===== src/rtl/pueo_beam_threshold_v3.sv =====
// Threshold stage for beamformer envelopes: NBEAM x NTHRESH comparators against
// double-buffered thresholds, with per-output masking and retrigger holdoff.
module pueo_beam_threshold_v3 #(
    parameter int NBEAM    = 2,
    parameter int NTHRESH  = 2,
    parameter int ENVBITS  = 17,
    parameter int THBITS   = 18,
    parameter int HOLDOFF  = 4,
    localparam int NOUT     = NBEAM * NTHRESH,
    localparam int ADDRBITS = (NOUT > 1) ? $clog2(NOUT) : 1
) (
    input  logic                       clk_i,
    input  logic                       rstn_i,
    input  logic [NBEAM*ENVBITS-1:0]   envelope_i,
    input  logic [ADDRBITS-1:0]        thresh_addr_i,
    input  logic [THBITS-1:0]          thresh_dat_i,
    input  logic                       thresh_wr_i,
    input  logic                       thresh_update_i,
    input  logic [NOUT-1:0]            mask_i,
    output logic [NOUT-1:0]            trigger_o,
    output logic                       trig_any_o,
    output logic                       pending_o
);

    localparam logic [ADDRBITS:0] NOUT_W    = (ADDRBITS + 1)'(NOUT);
    localparam logic [7:0]        HOLD_INIT = 8'(HOLDOFF);

    logic [NBEAM*ENVBITS-1:0] env_q;
    logic [NOUT-1:0]          trig_d;
    logic [NOUT-1:0]          trig_q;
    logic                     trig_any_q;
    logic                     pending_d;
    logic                     pending_q;
    logic                     wr_ok;

    // Out-of-range addresses are dropped entirely, including their effect on pending.
    assign wr_ok = thresh_wr_i && ({1'b0, thresh_addr_i} < NOUT_W);

    generate
        for (genvar gi = 0; gi < NOUT; gi++) begin : g_out
            localparam int BEAM = gi / NTHRESH;

            logic [THBITS-1:0] shadow_q;
            logic [THBITS-1:0] shadow_d;
            logic [THBITS-1:0] active_q;
            logic [THBITS-1:0] active_d;
            logic [THBITS-1:0] env_ext;
            logic [7:0]        hold_q;
            logic [7:0]        hold_d;
            logic              wr_sel;
            logic              hit;
            logic              fire;

            assign env_ext = THBITS'(env_q[BEAM*ENVBITS +: ENVBITS]);
            assign wr_sel  = wr_ok && (thresh_addr_i == ADDRBITS'(gi));
            assign hit     = env_ext > active_q;
            assign fire    = hit & ~mask_i[gi] & (hold_q == 8'd0);
            assign trig_d[gi] = fire;

            // Update copies the pre-write shadow, so a same-cycle write stays pending.
            always_comb begin
                shadow_d = shadow_q;
                active_d = active_q;
                hold_d   = hold_q;
                if (thresh_update_i) begin
                    active_d = shadow_q;
                end
                if (wr_sel) begin
                    shadow_d = thresh_dat_i;
                end
                if (fire) begin
                    hold_d = HOLD_INIT;
                end else if (hold_q != 8'd0) begin
                    hold_d = hold_q - 8'd1;
                end
            end

            always_ff @(posedge clk_i) begin
                if (!rstn_i) begin
                    shadow_q <= '1;
                    active_q <= '1;
                    hold_q   <= 8'd0;
                end else begin
                    shadow_q <= shadow_d;
                    active_q <= active_d;
                    hold_q   <= hold_d;
                end
            end
        end
    endgenerate

    always_comb begin
        pending_d = pending_q;
        if (wr_ok) begin
            pending_d = 1'b1;
        end else if (thresh_update_i) begin
            pending_d = 1'b0;
        end
    end

    always_ff @(posedge clk_i) begin
        if (!rstn_i) begin
            env_q      <= '0;
            trig_q     <= '0;
            trig_any_q <= 1'b0;
            pending_q  <= 1'b0;
        end else begin
            env_q      <= envelope_i;
            trig_q     <= trig_d;
            trig_any_q <= |trig_d;
            pending_q  <= pending_d;
        end
    end

    assign trigger_o  = trig_q;
    assign trig_any_o = trig_any_q;
    assign pending_o  = pending_q;

endmodule


===== config.mk =====
export PLATFORM = ihp-sg13g2
export DESIGN_NAME = pueo_beam_threshold_v3
export DESIGN_NICKNAME = d
export VERILOG_FILES = /design/src/rtl/pueo_beam_threshold_v3.sv
export SDC_FILE = /design/constraint.sdc
export NUM_CORES = 1
export LEC_CHECK = 0
export ABC_AREA = 1
export BUFFER_PORTS_ARGS = -buffer_cell sg13g2_buf_2
export CAP_MARGIN = 20
export CORE_MARGIN = 20
export CORE_UTILIZATION = 27
export DETAILED_ROUTE_END_ITERATION = 16
export PLACE_DENSITY = 0.45
export REMOVE_ABC_BUFFERS = 1
export SLEW_MARGIN = 20
export SYNTH_ARGS = -nofsm -noshare
export SYNTH_HDL_FRONTEND = slang
export SYNTH_SLANG_ARGS = --single-unit

===== constraint.sdc =====
create_clock -name clk_i -period 1.25 [get_ports clk_i]
set_clock_uncertainty 0.1 [all_clocks]
set_input_delay 0.125 -clock clk_i [delete_from_list [all_inputs] [get_ports clk_i]]
set_output_delay 0.125 -clock clk_i [all_outputs]
set_load 0.01 [all_outputs]

==> out/metrics.cfg, run 1 <==
[place]
hpwl_mm=28.6
place_area_um2=23000
io_buffers=67
gp_congestion=0.477

[global_route]
grt_overflow=0
grt_usage_pct=5.19
grt_max_degree=9
grt_pass1_wl_mm=58.3
grt_pass1_vias=9605
antenna_found_initial=0

[floorplanning]
fp.dieArea_um2=92500
top_level_ports=68
die_x_um=304
num_rows=69
start_util_pct=27.4
coreArea_um2=68700
fp.dieH_um=304
taps=0

[clock_tree]
cts_tree=done
path_clk_slew_ns=0.03
root_buffer=buf_8
clk_latency_ns=0.31
cts_buffers=32
cts.path.max_buffers=3
cts_sinks=216
htree_levels=2

[yosys]
syn_area_per_cell_um2=15.2
synth_cell_types=26
ys_seq_area_share_pct=56.2
yosys_register_bits=216
synth_cells=1240
yosys_warnings=1
netlist_area_um2=18800

[sta]
hold_violations=0
hold_ws_ns=0.0381
rsz0062_at_grt=yes
max_freq_mhz=657
period_needed_ns=1.52
setup_viol=37
relSlewSlack_pct=91.3
drv_fanout=0
tightest_slew_ns=0.218
slew_viol_final=0
setup_tns_ns=-8.08
setup_slack_ns=-0.273
post-route-period-util_pct=122

[worst_setup_path]
required_ns=1.33
critical_path_class=reg -> reg
cp_cell_sequence=buf_2 > xnor2_1 > nor2b_2 > nand2_2 > nor3_2 > buf_1 > nand2_2 > nand2_2 > nand2_2 > nand2_2 > nand2_2 > a21oi_2 > inv_2 > nand2_2 > buf_2 > nor3_2
cp_data_arrival_time_ns=1.61
critPathCaptureType=flip-flop
path_buf_inv=4
critPathMostFrequentCell=nand2_2
worstPathMaxFanout=3
max_stage_delay_ns=0.18
cpMaxStageDelayCell=dfrbpq_1
cp_top_family=simple AND/OR/NAND/NOR gates
worst_setup_path_start_kind=flip-flop

[detailed_routing]
drt_first_pass_iters=4
drc=0
routed_via_density=4.78
routed_wl_mm=36.4
vias=8944
wl_per_cell_um=19.4
metal2_length_mm=19.4
ant_nets=0
drt-initial-drc-count=269
metal3_length_mm=16.5
wl_metal4_um=466

[final_layout]
area_delta_synth_final_pct=38.2
drive_gt1_share_pct=16.8
utilization_pct=37.9
fin_area_um2=26000
diodes=0
final_nets=1936

[pwr]
power_mw=18.3
p_switching_mw=3.77
p_sw_share_pct=20.6
power_density_nw_per_um2=703
leakage_nw=2790
clkPwrFrac_pct=30.2
seqPwrFrac_pct=54.3
pwr-share-comb_pct=15.5
intPower_mw=14.5
peakVddDrop_mv=9.84

[run_status]
run_status=finished, violations left
violations=setup timing

[hold_path]
hp-class=in -> reg

[job]
maxCapViolCount=0

power by group through the flow:
| stage | Clock (mW) | Sequential [mW] | Combinational, mW |
|---|---|---|---|
| floorplan | 0 | 9.96 | 1.48 |
| global placement | 0 | 9.99 | 2.44 |
| detailed placement | 0 | 10.0 | 2.46 |
| CTS | 5.65 | 9.95 | 2.78 |
| global route | 5.91 | 9.99 | 3.21 |
| finish | 5.52 | 9.94 | 2.84 |
placed cells by master (no fill, tap or decap), types with 21 or more instances in the layout:
cell           count
dfrbpq_1         198
nand2_1          134
nand3_1           21
nor2_1            41
buf_1            269
buf_8             23
dlygate4sd3_1     54
buf_16            28
tiehi            216
nor3_2            32
inv_1            224
o21ai_1          173
buf_2             94
a21oi_1          161
nor2_2            28
nand2_2           54
registers in the layout, summed over array words and instances (netlist names):
register / count
g_out.active_q: 72
g_out.shadow_q: 72
env_q: 34
g_out.hold_q: 32
trigger_o: 4
pending_o: 1
trig_any_o: 1
synth_stat cells (all sizes together):
| cell type | number | area, um^2 |
|---|---|---|
| buf | 53 | 392 |
| nand2b | 9 | 81.6 |
| and2 | 2 | 18.1 |
| nor2 | 69 | 544 |
| dfrbpq | 216 | 10600 |
| a22oi | 8 | 86.8 |
| inv | 243 | 1340 |
| a221oi | 5 | 72.6 |
| nor3 | 38 | 403 |
| o21ai | 173 | 1570 |
| nand2 | 188 | 1420 |
| xor2 | 11 | 160 |
| xnor2 | 19 | 276 |
| nor2b | 9 | 85.3 |
| tiehi | 1 | 7.26 |
| nand4 | 2 | 21.8 |
| nand3 | 21 | 191 |
| nor4 | 1 | 10.9 |
| a21oi | 172 | 1570 |
area by class of cell:
class | count | area (um^2)
clock buffer | 33 | 1390
inverter | 243 | 1360
timing repair buffer | 438 | 4150
multi-input combinational | 727 | 6950
sequential | 216 | 10600
fill | 4498 | 42700
tie | 216 | 1570
per-layer routing:
metal / track usage, % / vias to the layer above / part of all wire [%]
Metal5: 0 / - / 0.016
Metal4: 0.0505 / 2 / 1.3
Metal3: 8.78 / 38 / 45
Metal2: 12.3 / 3719 / 53
Metal1: - / 5185 / -
path summary, 6_finish.rpt:
path / startpoint / to / slack (ns) / cells past startpoint
max: env_q[29] / g_out[2].hold_q[7] / -0.27 / 16
min: mask_i[2] / g_out[2].hold_q[2] / 0.04 / 6
max reg2reg: env_q[29] / g_out[2].hold_q[7] / -0.27 / 16
min reg2reg: g_out[2].hold_q[7] / g_out[2].hold_q[7] / 0.19 / 2
tightest hold or removal path, cell delays in order:
cell and delay, ns:
buf_2 0.06, nor2_2 0.04, o21ai_1 0.05, a21oi_2 0.04, nor2_1 0.05, nor3_1 0.04
through the flow:
stage / std cells / setup WS [ns]
3_3_place_gp: 1760 / -0.282
5_1_grt: 1873 / -0.406
4_1_cts: 1865 / -0.263
2_1_floorplan: 1402 / -0.626
3_5_place_dp: 1760 / -0.320
6_report: 1873 / -0.273
repair_timing:
action,CTS,global route
setup buffers,18,10
pin swaps,24,24
endpoints found under the hold margin,106,0
setup endpoints to repair,37,37
resized for setup,87,37
hold buffers,54,0
kinds of logic (layout without fill, tap and decap cells):
| group | Yosys count | after routing | share of synthesized area [%] |
|---|---|---|---|
| other | 1 | 216 | 0.0385 |
| AOI/OAI and AO/OA | 358 | 358 | 17.5 |
| buffers and inverters | 296 | 714 | 9.22 |
| xor gates and xnor gates | 30 | 30 | 2.31 |
| and+or+nand+nor | 339 | 339 | 14.7 |
| DFF | 216 | 216 | 56.2 |
No activity file was read; power rests on OpenSTA's default activity.
==> inputs of run 2 (changes only) <==
--- a/config.mk
+++ b/config.mk
@@ -8,10 +8,12 @@
 export ABC_AREA = 1
 export BUFFER_PORTS_ARGS = -buffer_cell sg13g2_buf_2
 export CAP_MARGIN = 20
+export CELL_PAD_IN_SITES_DETAIL_PLACEMENT = 1
+export CELL_PAD_IN_SITES_GLOBAL_PLACEMENT = 2
 export CORE_MARGIN = 20
 export CORE_UTILIZATION = 27
 export DETAILED_ROUTE_END_ITERATION = 16
-export PLACE_DENSITY = 0.45
+export PLACE_DENSITY = 0.62
 export REMOVE_ABC_BUFFERS = 1
 export SLEW_MARGIN = 20
 export SYNTH_ARGS = -nofsm -noshare
==> run 2 against run 1 <==
Effect of this change:
- the run still ends with setup timing unresolved
- via count decreased by 0.31%
- register-to-register slack barely moved
- global-route usage up 0.38 points
- final cell count rose by 0.69%
- non-clock buffer count is 13 higher
- highest routed layer is now Metal4
- first-iteration DRC count shrank 19%
- largest cell class unchanged
==> out/metrics.cfg, run 2 (same netlist as run 1, synthesis figures left out) <==
[pwr]
peakVddDrop_mv=20.2
power_mw=18.3
leakage_nw=2640
power_density_nw_per_um2=702

[final_layout]
final_nets=1949
n_fill_cell=4982
fin_area_um2=26000
largestRegisters=g_out.active_q (72), g_out.shadow_q (72), env_q (34)
multi_input_area_um2=6900
drive_gt1_share_pct=15.7
area_delta_synth_final_pct=38.3
final_common_cell=buf_1
ff_latch_area_um2=10600
final_cell_mix=283 x buf_1, 225 x inv_1, 216 x tiehi
diodes=0

[floorplanning]
start_util_pct=27.4
taps=0
num_rows=69
fp.dieH_um=304
top_level_ports=68
die_x_um=304
fp.dieArea_um2=92500
coreArea_um2=68700

[detailed_routing]
drt_first_pass_iters=4
routed_via_density=4.73
vias=8916
drc=0
drt-initial-drc-count=219
wl_per_cell_um=20.7
wl_metal4_um=35
ant_nets=0
metal2_length_mm=21.6
metal3_length_mm=17.5
routed_wl_mm=39.1

[sta]
drv_fanout=0
max_freq_mhz=651
tightest_slew_ns=0.216
hold_violations=0
slew_viol_final=0
setup_slack_ns=-0.286
setup_viol=37
relSlewSlack_pct=91.4
post-route-period-util_pct=123
rsz0062_at_grt=yes
period_needed_ns=1.54
setup_tns_ns=-8.50

[clock_tree]
cts_tree=done
path_clk_slew_ns=0.03
htree_levels=2
clk_latency_ns=0.31
cts.path.max_buffers=3
cts_sinks=216
cts_buffers=32
root_buffer=buf_8

[job]
maxCapViolCount=0

[global_route]
grt_usage_pct=5.57
grt_pass1_wl_mm=62.4
antenna_found_initial=0
grt_pass1_vias=10100
grt_max_degree=9
grt_overflow=0

[worst_setup_path]
worst_setup_path_start_kind=flip-flop
required_ns=1.33
critPathCaptureType=flip-flop
critical_path_class=reg -> reg
cpMaxStageDelayCell=dfrbpq_2
reg2reg_slack_ns=-0.29
cp_cell_sequence=buf_1 > o21ai_1 > nor2_2 > nor2b_2 > inv_2 > nor2_2 > nand3_1 > o21ai_1 > a21oi_2 > inv_2 > nand2_2 > buf_2 > nor3_2
cp_data_arrival_time_ns=1.62
max_stage_delay_ns=0.21
worstPathMaxFanout=5

[run_status]
violations=setup timing
run_status=finished, violations left

[place]
hpwl_mm=31.0
place_area_um2=23000
io_buffers=67
gp_congestion=0.485

[hold_path]
hp-class=in -> reg

run 2: changes by cell type in the layout (fill, tap and decap cells not counted), moves of 3 or more:
| cell | before | now |
|---|---|---|
| dfrbpq_2 | 18 | 15 |
| nor2_1 | 41 | 45 |
| nor2_2 | 28 | 24 |
| nand2_1 | 134 | 137 |
| nor3_2 | 32 | 29 |
| nor3_1 | 6 | 9 |
| buf_1 | 269 | 283 |
| nand2_2 | 54 | 51 |
| dfrbpq_1 | 198 | 201 |
run 2: path summary, 6_finish.rpt:
path / start / endpoint / cells after the start
setup reg to reg: env_q[12] / g_out[0].hold_q[6] / 13
setup / recovery: env_q[12] / g_out[0].hold_q[6] / 13
hold / removal: rstn_i / env_q[26] / 4
hold reg to reg: g_out[3].hold_q[7] / g_out[3].hold_q[7] / 2
run 2: power breakdown:
part	switching, mW	total (mW)	internal (mW)
Sequential	0.233	9.94	9.70
Combinational	1.54	2.82	1.28
Clock	2.01	5.54	3.53
run 2: worst max-delay path, delay by kind of cell (launching register included):
family                 cells  cell delay (ns)
AO/OA/AOI/OAI              3             0.26
AND/OR/NAND/NOR            6             0.57
buffers and inverters      4             0.28
flip-flops                 1             0.21
run 2: what timing repair did:
action                                 4_1_cts  5_1_grt
pin swaps                                   22       27
setup buffers                               20       14
endpoints found under the hold margin      110        0
resized for setup                           69       45
hold buffers                                56        0
setup endpoints to repair                   37       37
run 2: layout make-up:
| class | count | share of cell area (%) |
|---|---|---|
| multi-input cells | 727 | 26.5 |
| clock buffers | 33 | 5.33 |
| inverters | 243 | 5.22 |
| flip-flops and latches | 216 | 40.7 |
| tie cells | 216 | 6.02 |
| repair buffers | 451 | 16.2 |
run 2: per-layer routing:
layer	global-route usage [%]	vias to the layer above	part of all wire, %
Metal1	-	5207	-
Metal5	0	-	0
Metal4	0	0	0.089
Metal3	9.31	12	45
Metal2	13.4	3697	55
run 2: metrics by stage:
| step | util, % | setup WS (ns) | std cells | hold slack [ns] |
|---|---|---|---|---|
| detailed placement | 33.4 | -0.467 | 1764 | 0.176 |
| CTS | 37.5 | -0.314 | 1873 | 0.0284 |
| global placement | 33.4 | -0.471 | 1764 | 0.174 |
| finish | 37.9 | -0.286 | 1886 | 0.0346 |
| global route | 37.9 | -0.446 | 1886 | 0.0346 |
| floorplan | - | -0.626 | 1402 | 0.0988 |
==> inputs of run 3 (changes only) <==
--- a/config.mk
+++ b/config.mk
@@ -15,6 +15,7 @@
 export DETAILED_ROUTE_END_ITERATION = 16
 export PLACE_DENSITY = 0.62
 export REMOVE_ABC_BUFFERS = 1
+export SETUP_SLACK_MARGIN = 0.05
 export SLEW_MARGIN = 20
 export SYNTH_ARGS = -nofsm -noshare
 export SYNTH_HDL_FRONTEND = slang
==> run 3 against run 2 <==
Effect of this change:
- the flow still finishes with violations (setup timing)
- cell area hardly changed
- sequential power hardly changed
- core utilization hardly changed
- critical path depth stayed put
- register-to-register slack worse by 0.02 ns
- count of clock-buffer cells in the layout stayed put
- wire length hardly changed
- maximum frequency is 0.98% lower
- via count is 0.12% lower
- worst hold slack worse by 0.0020 ns
- clock power hardly changed
- global-route usage stayed put
- largest cell class unchanged
==> out/metrics.cfg, run 3 (same netlist as run 1, synthesis figures left out) <==
[clock_tree]
cts_tree=done
htree_levels=2
clk_latency_ns=0.31
cts_sinks=216
cts.path.max_buffers=3
path_clk_slew_ns=0.03
root_buffer=buf_8
cts_buffers=32

[global_route]
grt_usage_pct=5.57
antenna_found_initial=0
grt_pass1_wl_mm=62.4
grt_overflow=0
grt_max_degree=9
grt_pass1_vias=10100

[floorplanning]
coreArea_um2=68700
fp.dieH_um=304
fp.dieArea_um2=92500
die_x_um=304
start_util_pct=27.4
taps=0
top_level_ports=68
num_rows=69

[worst_setup_path]
critical_path_class=reg -> reg
max_stage_delay_ns=0.21
cp_top_family=simple AND/OR/NAND/NOR gates
worstPathMaxFanout=5
path_buf_inv=4
cp_data_arrival_time_ns=1.64
critPathCaptureType=flip-flop
cpMaxStageDelayCell=dfrbpq_2
worst_setup_path_start_kind=flip-flop
required_ns=1.33
cp_cell_sequence=buf_1 > o21ai_1 > nor2_2 > nor2b_2 > inv_2 > nor2_2 > nand3_1 > o21ai_1 > a21oi_2 > inv_2 > nand2_2 > buf_2 > nor3_2

[final_layout]
area_delta_synth_final_pct=38.4
final_common_cell=buf_1
largestRegisters=g_out.active_q (72), g_out.shadow_q (72), env_q (34)
final_nets=1950
diodes=0
fin_cells=1887
drive_gt1_share_pct=15.7
final_cell_mix=282 x buf_1, 225 x inv_1, 216 x tiehi

[sta]
hold_violations=0
setup_tns_ns=-8.66
rsz0062_at_grt=yes
setup_viol=37
slew_viol_final=0
max_freq_mhz=645
setup_slack_ns=-0.301
relSlewSlack_pct=91.4
period_needed_ns=1.55
post-route-period-util_pct=124
tightest_slew_ns=0.214
drv_fanout=0

[place]
dp_slack_ns=-0.467
gp_congestion=0.485
dp.cells=1764
io_buffers=67
hpwl_mm=31.0

[pwr]
intPower_mw=14.5
clkPwrFrac_pct=30.3
peakVddDrop_mv=20.2
leakage_nw=2640
power_density_nw_per_um2=702
seqPwrFrac_pct=54.3
p_sw_share_pct=20.7
pwr-share-comb_pct=15.4
p_switching_mw=3.79

[detailed_routing]
vias=8905
drc=0
drt-initial-drc-count=213
routed_via_density=4.72
routed_wl_mm=39.1
ant_nets=0
drt_first_pass_iters=4
wl_per_cell_um=20.7

[run_status]
run_status=finished, violations left
violations=setup timing

[job]
maxCapViolCount=0

[hold_path]
hp-class=in -> reg

## run 3: changes by cell type in the layout (fill, tap and decap cells not counted), sizes merged
cell | previous run | this run
buf | 428 | 429
## run 3: power groups by stage
| stage | clock, mW | sequential, mW | combinational, mW |
|---|---|---|---|
| 5_1_grt | 5.93 | 9.99 | 3.19 |
| 3_3_place_gp | 0 | 9.99 | 2.45 |
| 4_1_cts | 5.68 | 9.94 | 2.78 |
| 6_report | 5.54 | 9.94 | 2.82 |
| 3_5_place_dp | 0 | 10.0 | 2.50 |
| 2_1_floorplan | 0 | 9.96 | 1.48 |
## run 3: worst paths after layout
path / start / end / slack, ns / cells after the start
setup / recovery: env_q[12] / g_out[0].hold_q[6] / -0.30 / 13
hold reg to reg: g_out[3].hold_q[7] / g_out[3].hold_q[7] / 0.20 / 2
setup reg to reg: env_q[12] / g_out[0].hold_q[6] / -0.30 / 13
hold / removal: rstn_i / env_q[26] / 0.03 / 4
## run 3: area by class of cell
class	instances	area [um^2]
clock buffer	33	1390
fill	4985	42700
inverter	243	1360
multi-input combinational	727	6890
sequential	216	10600
tie	216	1570
timing repair buffer	452	4250
## run 3: what timing repair did
item / in CTS / in global routing
hold endpoints to repair: 110 / 0
setup endpoints to repair: 37 / 42
setup buffers: 20 / 14
pin swaps: 22 / 27
gates resized for setup: 69 / 45
hold buffers: 56 / 0
## run 3: tightest hold or removal path, cell delays in order
cell     delay, ns
buf_2         0.09
buf_2         0.13
nand2_1       0.04
inv_1         0.02
## run 3: metrics by stage
step	util, %	power, mW	instance area [um^2]	hold WS, ns
floorplan	-	11.4	20000	0.0988
global placement	33.4	12.4	23000	0.174
detailed placement	33.4	12.5	23000	0.176
CTS	37.5	18.4	25800	0.0284
global route	37.9	19.1	26100	0.0346
finish	37.9	18.3	26100	0.0326
## run 3: routing by layer
metal   GRT usage, %  routed length [um]
Metal2          13.4               21600
Metal3          9.31               17500
Metal4             0                  25
Metal5             0                   0
